Note: the PDK is modified. The flow below ran on ASAP7 with modified .lib files, in which the cells' delays, pin capacitances and power were randomly rescaled. The results are therefore not those of the original ASAP7. The other PDK files (.lef, .gds, wire RC) are unchanged.

--- config.mk ---
export PLATFORM = asap7
export DESIGN_NAME = rr_mux_arb
export DESIGN_NICKNAME = d
export VERILOG_FILES = /design/src/rtl/rr_mux_pkg.sv /design/src/rtl/rr_arbiter.sv /design/src/rtl/rr_mux_arb.sv
export SDC_FILE = /design/constraint.sdc
export NUM_CORES = 1
export LEC_CHECK = 0
export ABC_CLOCK_PERIOD_IN_PS = 300
export BUFFER_PORTS_ARGS = -buffer_cell BUFx2_ASAP7_75t_R
export CORE_ASPECT_RATIO = 0.9
export CORE_MARGIN = 1
export CORE_UTILIZATION = 30
export CORNER = TC
export CTS_CLUSTER_DIAMETER = 10
export CTS_CLUSTER_SIZE = 28
export DETAILED_ROUTE_END_ITERATION = 7
export SLEW_MARGIN = 10
export SYNTH_ARGS = -nofsm -noshare
export SYNTH_HDL_FRONTEND = slang
export SYNTH_SLANG_ARGS = --single-unit
export TC_NLDM_LIB_FILES = /design/modified/asap7sc7p5t_AO_RVT_TT_nldm_211120.lib /design/modified/asap7sc7p5t_INVBUF_RVT_TT_nldm_220122.lib /design/modified/asap7sc7p5t_OA_RVT_TT_nldm_211120.lib /design/modified/asap7sc7p5t_SIMPLE_RVT_TT_nldm_211120.lib /design/modified/asap7sc7p5t_SEQ_RVT_TT_nldm_220123.lib
--- constraint.sdc ---
# times in ps, capacitances in fF
create_clock -name clk -period 300 [get_ports clk]
set_input_delay 0 -clock clk [delete_from_list [all_inputs] [get_ports clk]]
set_output_delay 0 -clock clk [all_outputs]
set_load 2 [all_outputs]
--- src/rtl/rr_mux_pkg.sv ---
// Shared types for the round-robin / fixed-priority output selector.
package rr_mux_pkg;

    typedef enum logic {EMPTY = 1'b0, FULL = 1'b1} state_t;

    typedef enum logic {RR = 1'b0, FIXED = 1'b1} prio_mode_t;

endpackage

--- src/rtl/rr_arbiter.sv ---
// Grant selection for rr_mux_arb: rotating or lowest-index priority, owns the
// round-robin pointer.
module rr_arbiter
    import rr_mux_pkg::*;
#(
    parameter  int N_CH = 4,
    localparam int CH_W = $clog2(N_CH)
) (
    input  logic            clk,
    input  logic            rst,
    input  logic [N_CH-1:0] req,
    input  prio_mode_t      mode,
    input  logic            advance,
    output logic [N_CH-1:0] gnt,
    output logic [CH_W-1:0] gnt_idx
);

    logic [CH_W-1:0] r_ptr;
    logic            w_found;
    logic [CH_W-1:0] w_idx;
    int              w_k;

    // Pick the winner; round-robin scans ptr+1 .. ptr so the last winner goes last.
    always_comb begin
        w_found = 1'b0;
        w_idx   = '0;
        w_k     = 0;
        if (mode == FIXED) begin
            for (int i = 0; i < N_CH; i++) begin
                if (!w_found && req[i]) begin
                    w_found = 1'b1;
                    w_idx   = CH_W'(i);
                end
            end
        end else begin
            for (int off = 1; off <= N_CH; off++) begin
                w_k = int'(r_ptr) + off;
                if (w_k >= N_CH) w_k = w_k - N_CH;
                if (!w_found && req[w_k]) begin
                    w_found = 1'b1;
                    w_idx   = CH_W'(w_k);
                end
            end
        end
    end

    // One-hot grant, empty when nobody requests.
    always_comb begin
        gnt = '0;
        if (w_found) gnt[w_idx] = 1'b1;
        gnt_idx = w_idx;
    end

    // Pointer follows every accepted winner; reset value makes channel 0 win first.
    always_ff @(posedge clk) begin
        if (rst)          r_ptr <= CH_W'(N_CH - 1);
        else if (advance) r_ptr <= w_idx;
    end

endmodule

--- src/rtl/rr_mux_arb.sv ---
// N-channel valid/ready selector with a one-entry output register.
module rr_mux_arb
    import rr_mux_pkg::*;
#(
    parameter  int N_CH = 4,
    parameter  int W    = 8,
    localparam int CH_W = $clog2(N_CH)
) (
    input  logic              clk,
    input  logic              rst,
    input  logic              prio_mode,
    input  logic [N_CH-1:0]   in_valid,
    input  logic [N_CH*W-1:0] in_data,
    output logic [N_CH-1:0]   in_ready,
    output logic              out_valid,
    output logic [W-1:0]      out_data,
    output logic [CH_W-1:0]   out_ch,
    input  logic              out_ready
);

    state_t          r_state, w_state_nxt;
    logic [W-1:0]    r_data;
    logic [CH_W-1:0] r_ch;
    logic [N_CH-1:0] w_gnt;
    logic [CH_W-1:0] w_gnt_idx;
    logic            w_load_ok;
    logic            w_xfer;
    logic [W-1:0]    w_sel_data;

    rr_arbiter #(.N_CH(N_CH)) u_arb (
        .clk     (clk),
        .rst     (rst),
        .req     (in_valid),
        .mode    (prio_mode_t'(prio_mode)),
        .advance (w_xfer),
        .gnt     (w_gnt),
        .gnt_idx (w_gnt_idx)
    );

    // Grant only when the register can take a word; reset blocks any accept.
    always_comb begin
        w_load_ok = (r_state == EMPTY) || out_ready;
        in_ready  = (w_load_ok && !rst) ? w_gnt : '0;
        w_xfer    = |(in_valid & in_ready);
    end

    // Data mux driven by the one-hot grant.
    always_comb begin
        w_sel_data = '0;
        for (int i = 0; i < N_CH; i++) begin
            if (w_gnt[i]) w_sel_data = w_sel_data | in_data[i*W +: W];
        end
    end

    // Next state: refill wins over drain, so drain+refill stays FULL.
    always_comb begin
        w_state_nxt = r_state;
        if (w_xfer)         w_state_nxt = FULL;
        else if (out_ready) w_state_nxt = EMPTY;
    end

    // State register.
    always_ff @(posedge clk) begin
        if (rst) r_state <= EMPTY;
        else     r_state <= w_state_nxt;
    end

    // Output word and source index; held unless a new word is accepted.
    always_ff @(posedge clk) begin
        if (rst) begin
            r_data <= '0;
            r_ch   <= '0;
        end else if (w_xfer) begin
            r_data <= w_sel_data;
            r_ch   <= w_gnt_idx;
        end
    end

    assign out_valid = (r_state == FULL);
    assign out_data  = r_data;
    assign out_ch    = r_ch;

endmodule

--- asap7_excerpts/config.mk ---
# Excerpt of asap7/config.mk
# A value set with ?= is a default, which the design's own settings replace.
export DONT_USE_CELLS          = *x1p*_ASAP7* *xp*_ASAP7*
export DONT_USE_CELLS          += SDF* ICG*
export PLACE_DENSITY ?= 0.60
export MIN_ROUTING_LAYER       ?= M2
export MIN_CLK_ROUTING_LAYER   ?= M4
export MAX_ROUTING_LAYER       ?= M7
--- asap7_excerpts/tech.lef ---
# Excerpt of asap7/lef/asap7_tech_1x_201209.lef
LAYER M1
  TYPE ROUTING ;
  DIRECTION VERTICAL ;
  PITCH 0.036 ;
  WIDTH 0.018 ;
END M1
LAYER M2
  TYPE ROUTING ;
  DIRECTION HORIZONTAL ;
  WIDTH 0.018 ;
  PITCH 0.045 0.036 ;
END M2
LAYER M3
  TYPE ROUTING ;
  DIRECTION VERTICAL ;
  PITCH 0.036 ;
  WIDTH 0.018 ;
END M3
LAYER M4
  TYPE ROUTING ;
  DIRECTION HORIZONTAL ;
  PITCH 0.048 ;
  WIDTH 0.024 ;
END M4
LAYER M5
  TYPE ROUTING ;
  DIRECTION VERTICAL ;
  PITCH 0.048 ;
  WIDTH 0.024 ;
END M5
LAYER M6
  TYPE ROUTING ;
  DIRECTION HORIZONTAL ;
  PITCH 0.064 ;
  WIDTH 0.032 ;
END M6
LAYER M7
  TYPE ROUTING ;
  DIRECTION VERTICAL ;
  PITCH 0.064 ;
  WIDTH 0.032 ;
  TYPE ROUTING ;
  DIRECTION VERTICAL ;
END M7
# Excerpt of asap7/lef/asap7sc7p5t_28_R_1x_220121a.lef
SITE asap7sc7p5t
  CLASS CORE ;
  SIZE 0.054 BY 0.270 ;
END asap7sc7p5t
--- asap7_excerpts/setRC.tcl ---
# Excerpt of asap7/setRC.tcl
# kohm/um and fF/um, for estimates until the routed wires are extracted.
set_layer_rc -layer M2 -resistance 4.62311E-02 -capacitance 1.84542E-01
set_layer_rc -layer M3 -resistance 3.63251E-02 -capacitance 1.53955E-01
set_layer_rc -layer M4 -resistance 2.03083E-02 -capacitance 1.89434E-01
set_layer_rc -layer M5 -resistance 1.93005E-02 -capacitance 1.71593E-01
set_layer_rc -layer M6 -resistance 1.18619E-02 -capacitance 1.76146E-01
set_layer_rc -layer M7 -resistance 1.25311E-02 -capacitance 1.47030E-01
set_wire_rc -signal -resistance 3.23151E-02 -capacitance 1.73323E-01
set_wire_rc -clock -resistance 5.13971E-02 -capacitance 1.44549E-01
--- asap7_excerpts/modified/cells.lib ---
/* modified .lib: these are not the original PDK's values */
/* Excerpt of the modified library that the flow read. It holds, for a selection of cell families,
   the type with the most instances after synthesis of the first run. It also covers part of the
   worst setup path after synthesis of the first run. Delay tables are given for some arcs of that
   path, cut to the rows and columns near its slews and loads. Where several tables fit an arc's
   edges, the slowest sets its delay; tables that set no delay on this path are left out. Further
   tables are examples, with their first few index points only. All files have the units and
   conditions of the first. Everything else is left out. */
/* /design/modified/asap7sc7p5t_AO_RVT_TT_nldm_211120.lib (modified) */
library (asap7sc7p5t_AO_RVT_TT_nldm_211120) {
  delay_model : table_lookup;
  capacitive_load_unit (1,ff);
  leakage_power_unit : "1pW";
  time_unit : "1ps";
  voltage_unit : "1V";
  input_threshold_pct_fall : 50;
  input_threshold_pct_rise : 50;
  nom_voltage : 0.7;
  output_threshold_pct_fall : 50;
  output_threshold_pct_rise : 50;
  slew_lower_threshold_pct_fall : 10;
  slew_lower_threshold_pct_rise : 10;
  slew_upper_threshold_pct_fall : 90;
  slew_upper_threshold_pct_rise : 90;
  lu_table_template (delay_template_7x7_x1) {
    variable_1 : input_net_transition;
    variable_2 : total_output_net_capacitance;
  }
  cell (AO221x2_ASAP7_75t_R) {
    area : 0.16038;
    leakage_power () {
      value : 105.952;
    }
    pin (Y) {
      direction : output;
      function : "(A1 * A2) + (B1 * B2) + (C)";
      timing () {
        related_pin : "C";
        timing_sense : positive_unate;
        timing_type : combinational;
        when : "(A1 * !A2 * !B1 * !B2)";
        cell_rise (delay_template_7x7_x1) {
          index_1 ("5, 10");
          index_2 ("1.44, 2.88");
          values ( \
            "11.1774, 13.0892", \
            "12.1084, 14.0201" \
          );
        }
      }
    }
    pin (A1) {
      direction : input;
      capacitance : 0.476063;
    }
    pin (A2) {
      direction : input;
      capacitance : 0.441505;
    }
    pin (B1) {
      direction : input;
      capacitance : 0.522735;
    }
    pin (B2) {
      direction : input;
      capacitance : 0.489563;
    }
    pin (C) {
      direction : input;
      capacitance : 0.486096;
    }
  }
}
/* /design/modified/asap7sc7p5t_INVBUF_RVT_TT_nldm_220122.lib (modified) */
library (asap7sc7p5t_INVBUF_RVT_TT_nldm_211120) {
  lu_table_template (delay_template_7x7_x1) {
    variable_1 : input_net_transition;
    variable_2 : total_output_net_capacitance;
  }
  cell (BUFx4f_ASAP7_75t_R) {
    area : 0.11664;
    pin (Y) {
      direction : output;
      function : "A";
      timing () {
        related_pin : "A";
        timing_sense : positive_unate;
        timing_type : combinational;
        cell_rise (delay_template_7x7_x1) {
          index_1 ("10, 20");
          index_2 ("2.88, 5.76, 11.52");
          values ( \
            "13.7869, 16.3147, 20.9117", \
            "16.2994, 18.7966, 23.3661" \
          );
        }
      }
    }
    pin (A) {
      direction : input;
      capacitance : 0.763184;
    }
  }
  cell (BUFx6f_ASAP7_75t_R) {
    area : 0.1458;
    leakage_power () {
      value : 221.007;
    }
    pin (Y) {
      direction : output;
      function : "A";
    }
    pin (A) {
      direction : input;
      capacitance : 0.914181;
    }
  }
  cell (INVx1_ASAP7_75t_R) {
    area : 0.04374;
    leakage_power () {
      value : 23.533;
    }
    pin (Y) {
      direction : output;
      function : "!A";
      timing () {
        related_pin : "A";
        timing_sense : negative_unate;
        timing_type : combinational;
        cell_fall (delay_template_7x7_x1) {
          index_1 ("20, 40, 80");
          index_2 ("0.72, 1.44, 2.88");
          values ( \
            "8.99443, 11.9031, 16.3775", \
            "11.8094, 15.8621, 21.879", \
            "15.4482, 21.1089, 29.545" \
          );
        }
      }
    }
    pin (A) {
      direction : input;
      capacitance : 0.564134;
    }
  }
}
/* /design/modified/asap7sc7p5t_OA_RVT_TT_nldm_211120.lib (modified) */
library (asap7sc7p5t_OA_RVT_TT_nldm_211120) {
  lu_table_template (delay_template_7x7_x1) {
    variable_1 : input_net_transition;
    variable_2 : total_output_net_capacitance;
  }
  power_lut_template (power_template_7x7_x1) {
    variable_1 : input_transition_time;
    variable_2 : total_output_net_capacitance;
  }
  cell (OA21x2_ASAP7_75t_R) {
    area : 0.10206;
    leakage_power () {
      value : 80.0199;
    }
    pin (Y) {
      direction : output;
      function : "(A1 * B) + (A2 * B)";
      timing () {
        related_pin : "A1";
        timing_sense : positive_unate;
        timing_type : combinational;
        cell_rise (delay_template_7x7_x1) {
          index_1 ("5, 10, 20");
          index_2 ("1.44, 2.88, 5.76");
          values ( \
            "14.0934, 16.5575, 20.8344", \
            "15.1096, 17.572, 21.8436", \
            "17.3214, 19.7464, 24.0255" \
          );
        }
      }
      internal_power () {
        related_pin : "B";
        when : "(!A1 * A2)";
        rise_power (power_template_7x7_x1) {
          index_1 ("5, 10, 20");
          index_2 ("1.44, 2.88, 5.76");
          values ( \
            "0.175065, 0.183525, 0.192108", \
            "0.171332, 0.179537, 0.18834", \
            "0.167115, 0.170913, 0.180474" \
          );
        }
      }
    }
    pin (A1) {
      direction : input;
      capacitance : 0.504762;
    }
    pin (A2) {
      direction : input;
      capacitance : 0.532251;
    }
    pin (B) {
      direction : input;
      capacitance : 0.521115;
    }
  }
}
/* /design/modified/asap7sc7p5t_SIMPLE_RVT_TT_nldm_211120.lib (modified) */
library (asap7sc7p5t_SIMPLE_RVT_TT_nldm_211120) {
  lu_table_template (delay_template_7x7_x1) {
    variable_1 : input_net_transition;
    variable_2 : total_output_net_capacitance;
  }
  power_lut_template (power_template_7x7_x1) {
    variable_1 : input_transition_time;
    variable_2 : total_output_net_capacitance;
  }
  cell (AND3x1_ASAP7_75t_R) {
    area : 0.08748;
    leakage_power () {
      value : 70.532;
    }
    pin (Y) {
      direction : output;
      function : "(A * B * C)";
      timing () {
        related_pin : "B";
        timing_sense : positive_unate;
        timing_type : combinational;
        cell_rise (delay_template_7x7_x1) {
          index_1 ("5, 10, 20");
          index_2 ("0.72, 1.44");
          values ( \
            "21.1207, 24.5696", \
            "22.1721, 25.6121", \
            "24.2529, 27.6732" \
          );
        }
      }
      internal_power () {
        related_pin : "C";
        rise_power (power_template_7x7_x1) {
          index_1 ("5, 10");
          index_2 ("0.72, 1.44");
          values ( \
            "0.0913423, 0.0953268", \
            "0.0883386, 0.0921405" \
          );
        }
      }
    }
    pin (A) {
      direction : input;
      capacitance : 0.507189;
    }
    pin (B) {
      direction : input;
      capacitance : 0.475593;
    }
    pin (C) {
      direction : input;
      capacitance : 0.474969;
    }
  }
  cell (NAND2x1_ASAP7_75t_R) {
    area : 0.08748;
    leakage_power () {
      value : 44.7054;
    }
    pin (Y) {
      direction : output;
      function : "(!A) + (!B)";
      timing () {
        related_pin : "A";
        timing_sense : negative_unate;
        timing_type : combinational;
        cell_rise (delay_template_7x7_x1) {
          index_1 ("5, 10");
          index_2 ("0.72, 1.44");
          values ( \
            "8.92431, 11.4735", \
            "10.3995, 13.0324" \
          );
        }
      }
    }
    pin (A) {
      direction : input;
      capacitance : 1.0595;
    }
    pin (B) {
      direction : input;
      capacitance : 1.05965;
    }
  }
  cell (NOR2x1_ASAP7_75t_R) {
    area : 0.08748;
    leakage_power () {
      value : 48.4171;
    }
    pin (Y) {
      direction : output;
      function : "(!A * !B)";
      timing () {
        related_pin : "A";
        timing_sense : negative_unate;
        timing_type : combinational;
        cell_rise (delay_template_7x7_x1) {
          index_1 ("5, 10, 20");
          index_2 ("0.72, 1.44");
          values ( \
            "9.59102, 12.4904", \
            "11.1448, 14.0671", \
            "13.6119, 16.8636" \
          );
        }
      }
    }
    pin (A) {
      direction : input;
      capacitance : 1.1015;
    }
    pin (B) {
      direction : input;
      capacitance : 1.1189;
    }
  }
  cell (OR3x1_ASAP7_75t_R) {
    area : 0.08748;
    leakage_power () {
      value : 71.1263;
    }
    pin (Y) {
      direction : output;
      function : "(A) + (B) + (C)";
      timing () {
        related_pin : "A";
        timing_sense : positive_unate;
        timing_type : combinational;
        cell_fall (delay_template_7x7_x1) {
          index_1 ("10, 20");
          index_2 ("0.72, 1.44");
          values ( \
            "19.0178, 21.5707", \
            "21.0557, 23.6025" \
          );
        }
      }
    }
    pin (A) {
      direction : input;
      capacitance : 0.579679;
    }
    pin (B) {
      direction : input;
      capacitance : 0.542001;
    }
    pin (C) {
      direction : input;
      capacitance : 0.542281;
    }
  }
}
/* /design/modified/asap7sc7p5t_SEQ_RVT_TT_nldm_220123.lib (modified) */
library (asap7sc7p5t_SEQ_RVT_TT_nldm_220123) {
  lu_table_template (delay_template_7x7) {
    variable_1 : input_net_transition;
    variable_2 : total_output_net_capacitance;
  }
  power_lut_template (passive_power_template_7x1) {
    variable_1 : input_transition_time;
  }
  cell (DFFHQNx1_ASAP7_75t_R) {
    area : 0.2916;
    leakage_power () {
      value : 98.7869;
    }
    pin (QN) {
      direction : output;
      function : "IQN";
      timing () {
        related_pin : "CLK";
        timing_sense : non_unate;
        timing_type : rising_edge;
        cell_rise (delay_template_7x7) {
          index_1 ("5, 10, 20");
          index_2 ("1.44, 2.88");
          values ( \
            "38.3013, 44.1742", \
            "39.5824, 45.4566", \
            "41.9946, 47.8681" \
          );
        }
      }
    }
    pin (CLK) {
      direction : input;
      capacitance : 0.351305;
      internal_power () {
        when : "(!D * !QN)";
        fall_power (passive_power_template_7x1) {
          index_1 ("5, 10, 20");
          values ( \
            "0.855017, 0.849903, 0.841114" \
          );
        }
      }
    }
    pin (D) {
      direction : input;
      capacitance : 0.413528;
    }
    ff (IQN,IQNN) {
      clocked_on : "CLK";
      next_state : "!D";
    }
  }
}
# results with the modified .lib
* The excerpt's cells in the synthesized netlist of the first run
** Cells by type
- OA21x2 :: count 29, area 2.960 um2
- AND3x1 :: count 29, area 2.537 um2
- INVx1 :: count 16, area 0.700 um2
- DFFHQNx1 :: count 13, area 3.791 um2
- NOR2x1 :: count 12, area 1.050 um2
- AO221x2 :: count 8, area 1.283 um2
- BUFx6f :: count 4, area 0.583 um2
- NAND2x1 :: count 4, area 0.350 um2
- OR3x1 :: count 2, area 0.175 um2
- BUFx4f :: count 1, area 0.117 um2
- types not in the excerpt (14) :: count 32, area 3.587 um2
- total :: count 150, area 17.132 um2

* Slew, load and delay along the worst setup path after synthesis of the first run
No wires, ideal clock.
** Start of the path
- Path kind :: register to register
- Clock arrival at the launching flip-flop :: 0.0 ps
** Arcs
- DFFHQNx1 :: pins CLK -> QN, transitions rise -> rise, slew at the input 0.0 ps, output load 2.09 fF, arc delay 39.7 ps
- INVx1 :: pins A -> Y, transitions rise -> fall, slew at the input 22.5 ps, output load 2.42 fF, arc delay 15.6 ps
- OR3x1 :: pins A -> Y, transitions fall -> fall, slew at the input 18.5 ps, output load 0.35 fF, arc delay 19.5 ps
- OA211x2 :: pins B -> Y, transitions fall -> fall, slew at the input 6.7 ps, output load 1.72 fF, arc delay 24.4 ps
- AOI211x1 :: pins B -> Y, transitions fall -> rise, slew at the input 11.1 ps, output load 1.71 fF, arc delay 11.0 ps
- BUFx4f :: pins A -> Y, transitions rise -> rise, slew at the input 17.1 ps, output load 5.81 fF, arc delay 18.1 ps
- AND3x1 :: pins B -> Y, transitions rise -> rise, slew at the input 12.8 ps, output load 0.50 fF, arc delay 21.7 ps
- OA21x2 :: pins A1 -> Y, transitions rise -> rise, slew at the input 10.1 ps, output load 0.48 fF, arc delay 13.5 ps
- AO221x2 :: pins C -> Y, transitions rise -> rise, slew at the input 5.5 ps, output load 0.41 fF, arc delay 9.9 ps
** End of the path
- Arrival :: 173.4 ps
- Data required time :: 290.4 ps
- Setup slack :: 117.0 ps

# results with the modified .lib
==> flow_metrics.py, run 1 <==
metrics = {
    "run_status": {
        "outcome": "completed",
    },
    "worst_setup_path": {
        "start_kind": "flop",
        "cp_max_fo": 16,
        "crit_required_ps": 300,
        "r2r_end": "out_data[5]",
        "reg2reg_depth": 7,
        "cp-startpoint": "out_valid",
        "crit_arrival_ps": 225,
        "end_kind": "output port",
        "path_class": "reg2out",
        "ff2ff_setup_slack_ps": 95,
        "reg2reg_from": "u_arb.r_ptr[1]",
    },
    "yosys": {
        "avgSynthCellArea_um2": 0.114,
        "yosys.area.top_type": "DFFHQNx1",
        "ys_seq_area_share_pct": 22.1,
        "syn_inst": 150,
        "ys_ff_latch": 13,
        "synth.area.top_cells": "DFFHQNx1, OA21x2, AND3x1",
        "ys_warn_count": 1,
        "synth_flop_cell": "DFFHQNx1",
        "syn_area_um2": 17.1,
        "syn_nets": 190,
        "synth.distinct_cells": 24,
        "ys_async_sr_fraction_pct": 0,
        "synth_common_cells": "AND3x1, OA21x2, INVx1, DFFHQNx1, NOR2x1",
        "synth_top_area_share_pct": 22.1,
    },
    "floorplanning": {
        "core_area_um2": 55.7,
        "die_w_um": 9.97,
        "initial_core_util_pct": 30.7,
        "die_h_um": 9.17,
        "row_count": 26,
        "ios": 55,
        "dieArea_um2": 91.4,
    },
    "power_and_ir_drop": {
        "vdd_drop_max_mv": 1.54,
        "comb_power_share_pct": 40.8,
        "power_frac_seq_pct": 45.0,
        "p_per_area_mw_per_mm2": 9550,
        "p_int_w": 0.000160,
        "leakage_nw": 9.99,
        "p_sw_w": 0.0000539,
        "pwr-share-clk_pct": 14.2,
        "p_sw_share_pct": 25.2,
    },
    "route": {
        "dr.pass1.iters": 2,
        "drtIter0Drc": 18,
        "vias": 1528,
        "wl_um": 407,
        "drcViolationCount": 0,
        "via_per_inst": 5.90,
        "ant_nets": 0,
        "wire_per_inst_um": 1.57,
    },
    "timing": {
        "setup_viol": 0,
        "fin_crit_ps": 225,
        "hold_ws_ps": 6.99,
        "slew_violations": 0,
        "slew_headroom_pct": 70.6,
        "skew_ps": 1.78,
        "clock.fmax_ghz": 4.45,
        "tns_ps": 0,
        "period_share_pct": 74.9,
        "tightest_slew_ps": 94.2,
        "rsz0062_at_grt": "false",
        "finalHoldViolCount": 0,
    },
    "clock_tree": {
        "cts_sinks": 13,
        "clock_latency_ps": 30,
        "cts.htree.levels": 1,
        "postCtsSetupRepairBufs": 0,
        "root_buffer": "BUFx2",
        "clk_pin_slew_worst_paths_ps": 17,
        "cts-resized-gates": 0,
        "cts_buffer_depth": 2,
        "cts_tree": "built",
        "cts_buffers": 3,
        "cts_hold_buffers": 10,
    },
    "placement": {
        "portBuffers": 54,
        "gp_congestion": 0.503,
        "dpl-instance-area_um2": 21.4,
        "dp_hpwl_um": 328,
    },
    "layout": {
        "drive_gt1_share_pct": 58.9,
        "diodes": 0,
        "final.fill_count": 307,
        "fin_nets": 248,
        "area_growth_pct": 30.9,
        "post-route-cell-area_um2": 22.4,
    },
    "worst_hold_path": {
        "holdPathStages": 4,
        "hp-start": "out_ready",
        "worstHoldEndpoint": "out_valid",
        "min_path_type": "in2reg",
    },
    "global_routing": {
        "grt_max_degree": 17,
        "overflow": 0,
        "grt_pass1_vias": 1480,
        "grt_pass1_wl_um": 653,
        "grt_use_total_pct": 5.53,
    },
    "flow_run": {
        "cap_violations": 0,
    },
}
[logic make-up after synthesis]
logic type	count (synthesis)	share of synthesized area, %
simple gates	56	30.0
buf+inv	29	11.6
flops	13	22.1
compound gates	52	36.3
[power groups by stage]
| stage | Clock [W] | Combinational (W) | Sequential, W |
|---|---|---|---|
| after floorplan | 0 | 0.0000658 | 0.0000984 |
| after global placement | 0 | 0.0000855 | 0.0000988 |
| after detailed placement | 0 | 0.0000853 | 0.0000989 |
| after CTS | 0.0000308 | 0.0000881 | 0.0000965 |
| after global routing | 0.0000324 | 0.0000915 | 0.0000966 |
| final | 0.0000303 | 0.0000873 | 0.0000964 |
[metrics by stage]
stage	cells	utilization (%)	total power, W	setup slack, ps
after floorplan	150	-	0.000164	117
after global placement	245	38.4	0.000184	97.8
after detailed placement	245	38.4	0.000184	96.9
after CTS	259	40.2	0.000215	74.2
after global routing	259	40.2	0.000221	66.1
final	259	40.2	0.000214	75.4
[sequential cells by signal, indices dropped and copies added (netlist names)]
signal       count
u_arb.r_ptr      2
out_data         8
out_valid        1
out_ch           2
[final cells by class]
cell class	count	area [µm²]	area share, %
clock buffer	3	0.219	0.975
clock inverter	1	0.0583	0.260
inverter	18	0.816	3.64
multi-input combinational	108	11.4	50.7
sequential	13	3.79	16.9
tap	52	1.52	6.76
timing repair buffer	64	4.67	20.8
[layer usage]
metal	GRT usage (%)	wire length, µm	share of wire, %	up-vias
M5	2.96	26	6.4	0
M4	2.24	46	11	25
M6	0	0	0	0
M3	9.15	168	41	94
M1	-	-	-	646
M7	0	0	0	-
M2	12.9	166	41	763
[layout by cell type (no fill, tap or decap), drive strengths merged]
| master | n |
|---|---|
| NAND2 | 4 |
| OA21 | 29 |
| BUF | 67 |
| AO22 | 1 |
| AND2 | 5 |
| OR4 | 1 |
| INV | 19 |
| NOR2 | 13 |
| AOI211 | 2 |
| OA211 | 5 |
| OR2 | 1 |
| AO21 | 5 |
| AO211 | 2 |
| AO221 | 8 |
| AND3 | 30 |
| DFFHQN | 13 |
| OR3 | 2 |
[worst max-delay path by stage]
| stage | end | slack (ps) | depth (start not counted) |
|---|---|---|---|
| 2_1_floorplan | out_data[0] | 117 | 8 |
| 3_3_place_gp | out_data[6] | 98 | 7 |
| 3_5_place_dp | out_data[6] | 97 | 7 |
| 4_1_cts | in_ready[0] | 74 | 5 |
| 5_1_grt | in_ready[0] | 66 | 5 |
| 6_report | in_ready[0] | 75 | 5 |
[critical path, cell delays in order (launching register included)]
cell      delay, ps
DFFHQNx1         42
NOR2x1           18
NOR2x1           49
AND2x2           43
AND3x1           25
BUFx2            16
Note: power is estimated with default switching activity, not from simulation.
==> run 2, diff against run 1 <==
--- a/config.mk
+++ b/config.mk
@@ -5,7 +5,7 @@
 export SDC_FILE = /design/constraint.sdc
 export NUM_CORES = 1
 export LEC_CHECK = 0
-export ABC_CLOCK_PERIOD_IN_PS = 300
+export ABC_CLOCK_PERIOD_IN_PS = 220
 export BUFFER_PORTS_ARGS = -buffer_cell BUFx2_ASAP7_75t_R
 export CORE_ASPECT_RATIO = 0.9
 export CORE_MARGIN = 1
==> constraint.sdc (replaced) <==
# times in ps, capacitances in fF
create_clock -name clk -period 220 [get_ports clk]
set_input_delay 0 -clock clk [delete_from_list [all_inputs] [get_ports clk]]
set_output_delay 0 -clock clk [all_outputs]
set_load 2 [all_outputs]
# results with the modified .lib
==> flow_metrics.py, run 2 (synthesized netlist as in run 1, its figures left out) <==
metrics = {
    "run_status": {
        "outcome": "completed",
    },
    "worst_setup_path": {
        "crit_arrival_ps": 205,
        "end_kind": "output port",
        "reg2reg_from": "u_arb.r_ptr[1]",
        "ff2ff_setup_slack_ps": 16,
        "r2r_end": "out_data[2]",
        "start_kind": "flop",
        "crit_required_ps": 220,
        "cp_max_fo": 11,
        "reg2reg_depth": 8,
        "path_class": "reg2out",
    },
    "floorplanning": {
        "core_area_um2": 55.7,
        "row_count": 26,
        "initial_core_util_pct": 30.7,
        "die_h_um": 9.17,
        "ios": 55,
        "die_w_um": 9.97,
        "dieArea_um2": 91.4,
    },
    "timing": {
        "finalHoldViolCount": 0,
        "hold_ws_ps": 8.63,
        "tns_ps": 0,
        "tightest_slew_ps": 57.2,
        "slew_violations": 0,
        "clock.fmax_ghz": 4.88,
        "setup_viol": 0,
        "skew_ps": 1.51,
        "rsz0062_at_grt": "false",
        "slew_headroom_pct": 82.1,
        "period_share_pct": 93.2,
        "fin_crit_ps": 205,
    },
    "route": {
        "dr.pass1.iters": 5,
        "drtIter0Drc": 30,
        "via_per_inst": 6.01,
        "drcViolationCount": 0,
        "ant_nets": 0,
        "wl_um": 422,
        "vias": 1593,
        "wire_per_inst_um": 1.59,
    },
    "power_and_ir_drop": {
        "comb_power_share_pct": 41.7,
        "p_sw_w": 0.0000722,
        "power_frac_seq_pct": 43.8,
        "leakage_nw": 10.4,
        "p_per_area_mw_per_mm2": 13100,
        "vdd_drop_max_mv": 2.37,
        "pwr-share-clk_pct": 14.4,
        "p_sw_share_pct": 24.0,
        "p_int_w": 0.000228,
    },
    "layout": {
        "layout_common_cells": "BUFx2, OA21x2, AND3x1",
        "final_common_cell": "BUFx2",
        "drive_gt1_share_pct": 60.1,
        "largest_reg_flops": 8,
        "area_growth_pct": 34.0,
        "fin_nets": 254,
        "diodes": 0,
        "final.fill_count": 315,
    },
    "placement": {
        "portBuffers": 54,
        "dp_hpwl_um": 334,
        "gp_congestion": 0.494,
    },
    "worst_hold_path": {
        "hp-start": "out_ready",
        "holdPathStages": 4,
        "worstHoldEndpoint": "out_valid",
        "min_path_type": "in2reg",
    },
    "global_routing": {
        "overflow": 0,
        "grt_pass1_vias": 1475,
        "grt_pass1_wl_um": 669,
        "grt_use_total_pct": 5.71,
        "grt_max_degree": 14,
    },
    "clock_tree": {
        "cts_buffer_depth": 2,
        "cts_buffers": 3,
        "cts_sinks": 13,
        "root_buffer": "BUFx2",
        "cts_tree": "built",
        "cts.htree.levels": 1,
        "clk_pin_slew_worst_paths_ps": 16,
        "clock_latency_ps": 29,
    },
    "flow_run": {
        "cap_violations": 0,
    },
}
[run 2: critical path: stages (launching register included)]
cell and delay (ps):
DFFHQNx1 44, INVx1 18, OA211x2 30, AO211x2 20
NAND2x1 22, AND3x1 26, BUFx2 16
[run 2: worst max path at each step]
| stage | start | end | slack (ps) | depth (start not counted) |
|---|---|---|---|---|
| CTS | u_arb.r_ptr[1] | in_ready[2] | 5 | 6 |
| floorplan | u_arb.r_ptr[1] | out_data[0] | 37 | 8 |
| global route | u_arb.r_ptr[1] | in_ready[2] | 4 | 6 |
| detailed placement | u_arb.r_ptr[1] | out_data[7] | 20 | 7 |
| global placement | u_arb.r_ptr[1] | out_data[7] | 24 | 7 |
| finish | u_arb.r_ptr[1] | in_ready[2] | 15 | 6 |
[run 2: timing repair]
item	4_1_cts	5_1_grt
hold endpoints to repair	10	0
endpoints found under the setup margin	0	2
setup buffers	0	4
hold buffers	10	0
gates resized for setup	0	0
[run 2: area by class of cell]
type                    instances  area (µm²)  area share [%]
multi-input cells             108        11.4            49.5
clock buffers                   4       0.292            1.27
inverters                      18       0.816            3.56
flip-flops and latches         13        3.79            16.5
well taps                      52        1.52            6.60
repair buffers                 70        5.19            22.6
[run 2: per-stage QoR]
stage	instance area [µm²]	cells	total power, W	setup slack [ps]	utilization, %
finish	23.0	265	0.000300	14.9	41.2
global route	23.0	265	0.000309	3.86	41.2
CTS	22.6	261	0.000297	4.55	40.6
detailed placement	21.6	247	0.000252	19.7	38.7
global placement	21.6	247	0.000252	23.6	38.7
floorplan	17.1	150	0.000224	37.0	-
[run 2: power groups by stage]
stage	combinational (W)	clock, W	sequential [W]
2_1_floorplan	0.0000897	0	0.000134
3_3_place_gp	0.000117	0	0.000135
3_5_place_dp	0.000117	0	0.000135
4_1_cts	0.000121	0.0000443	0.000132
5_1_grt	0.000131	0.0000466	0.000132
6_report	0.000125	0.0000434	0.000132
[run 2: layer usage]
| layer | routed length (µm) | GRT usage [%] |
|---|---|---|
| M6 | 0 | 0 |
| M5 | 28 | 3.15 |
| M3 | 173 | 9.35 |
| M7 | 0 | 0 |
| M4 | 40 | 1.97 |
| M2 | 179 | 13.7 |
==> run 3, diff against run 2 <==
--- a/config.mk
+++ b/config.mk
@@ -7,10 +7,11 @@
 export LEC_CHECK = 0
 export ABC_CLOCK_PERIOD_IN_PS = 220
 export BUFFER_PORTS_ARGS = -buffer_cell BUFx2_ASAP7_75t_R
-export CORE_ASPECT_RATIO = 0.9
+export CAP_MARGIN = 10
 export CORE_MARGIN = 1
 export CORE_UTILIZATION = 30
 export CORNER = TC
+export CTS_BUF_LIST = BUFx8_ASAP7_75t_R
 export CTS_CLUSTER_DIAMETER = 10
 export CTS_CLUSTER_SIZE = 28
 export DETAILED_ROUTE_END_ITERATION = 7
# results with the modified .lib
==> flow_metrics.py, run 3 (synthesized netlist as in run 1, its figures left out) <==
metrics = {
    "run_status": {
        "outcome": "completed",
    },
    "floorplanning": {
        "ios": 55,
        "initial_core_util_pct": 31.3,
        "die_w_um": 9.56,
        "core_area_um2": 54.7,
        "die_h_um": 9.56,
        "dieArea_um2": 91.3,
        "row_count": 27,
    },
    "worst_setup_path": {
        "crit_arrival_ps": 207,
        "ff2ff_setup_slack_ps": 18,
        "reg2reg_depth": 8,
        "end_kind": "output port",
        "endpoint": "in_ready[2]",
        "cp_max_fo": 11,
        "path_class": "reg2out",
        "cp-startpoint": "u_arb.r_ptr[1]",
        "reg2reg_from": "u_arb.r_ptr[1]",
        "crit_required_ps": 220,
        "r2r_end": "out_data[3]",
        "start_kind": "flop",
    },
    "route": {
        "wire_per_inst_um": 1.59,
        "dr.pass1.iters": 2,
        "drcViolationCount": 0,
        "via_per_inst": 6.08,
        "ant_nets": 0,
        "drtIter0Drc": 19,
        "vias": 1616,
        "wl_um": 424,
    },
    "layout": {
        "post-route-cell-area_um2": 23.2,
        "largest_reg_flops": 8,
        "final_common_cell": "BUFx2",
        "area_growth_pct": 35.5,
        "layoutNonFillerInstCount": 266,
        "regArea_um2": 3.79,
        "drive_gt1_share_pct": 59.4,
        "fin_nets": 253,
        "multiInputGateArea_um2": 11.4,
        "layout_common_cells": "BUFx2, OA21x2, AND3x1",
        "final.fill_count": 313,
        "diodes": 0,
    },
    "global_routing": {
        "overflow": 0,
        "grt_pass1_vias": 1494,
        "grt_pass1_wl_um": 660,
        "grt_use_total_pct": 5.66,
        "grt_max_degree": 14,
    },
    "placement": {
        "gp_congestion": 0.487,
        "portBuffers": 54,
        "dpl-instance-area_um2": 21.7,
        "dp_hpwl_um": 334,
        "dpl.cell_count": 249,
    },
    "clock_tree": {
        "root_buffer": "BUFx8",
        "cts_tree": "built",
        "cts.htree.levels": 1,
        "cts_buffer_depth": 2,
        "clk_pin_slew_worst_paths_ps": 8,
        "cts_sinks": 13,
        "cts-resized-gates": 0,
        "clock_latency_ps": 31,
        "cts_buffers": 3,
    },
    "worst_hold_path": {
        "holdPathStages": 4,
        "hp-start": "out_ready",
        "min_path_type": "in2reg",
    },
    "flow_run": {
        "cap_violations": 0,
    },
    "timing": {
        "slew_violations": 0,
        "hold_ws_ps": 7.70,
        "fin_crit_ps": 207,
        "rsz0062_at_grt": "false",
        "skew_ps": 0.454,
        "setup_viol": 0,
        "finalHoldViolCount": 0,
        "tightest_slew_ps": 59.4,
        "clock.fmax_ghz": 4.83,
        "slew_headroom_pct": 81.4,
        "period_share_pct": 94.0,
        "tns_ps": 0,
    },
    "power_and_ir_drop": {
        "p_per_area_mw_per_mm2": 14700,
        "power_w": 0.000341,
        "leakage_nw": 10.6,
        "vdd_drop_max_mv": 2.75,
    },
}
run 3: power breakdown:
group	switching, W	internal, W	leakage (nW)	total, W
clock	0.0000195	0.0000640	0.399	0.0000836
sequential	0.00000652	0.000126	1.27	0.000133
combinational	0.0000475	0.0000767	8.94	0.000124
run 3: critical path, cell delays in order (launching register included):
cell	delay, ps
DFFHQNx1	43
INVx1	17
OA211x2	30
AO211x2	19
NAND2x1	23
AND3x1	26
BUFx2	16
run 3: what timing repair did:
action / CTS / global route
hold buffers: 10 / 0
setup buffers: 0 / 3
endpoints found under the hold margin: 10 / 0
setup endpoints to repair: 0 / 2
run 3: worst min-delay path by stage:
stage                      to  slack, ps
5_1_grt             out_valid          8
4_1_cts             out_valid          7
2_1_floorplan       out_valid          7
3_3_place_gp   u_arb.r_ptr[0]         28
6_report            out_valid          8
3_5_place_dp   u_arb.r_ptr[0]         28
run 3: per-layer routing:
metal  vias to the layer above  wire, µm  GRT usage (%)
M7                           -         0              0
M6                           0         0              0
M5                           0        20           2.45
M4                          26        42           1.29
M3                         104       170           9.81
M2                         830       190           14.2
M1                         656         -              -
run 3: final cells by class:
cell class | count | area share (%)
Multi-Input combinational cell | 108 | 48.9
Timing Repair Buffer | 69 | 22.0
Tap cell | 54 | 6.78
Sequential cell | 13 | 16.3
Clock buffer | 3 | 2.26
Clock inverter | 1 | 0.188
Inverter | 18 | 3.52
run 3: stage by stage:
stage | util (%) | setup slack, ps
2_1_floorplan | - | 37.0
3_3_place_gp | 39.6 | 22.8
3_5_place_dp | 39.6 | 21.3
4_1_cts | 41.9 | 3.29
5_1_grt | 42.4 | 5.77
6_report | 42.4 | 13.2
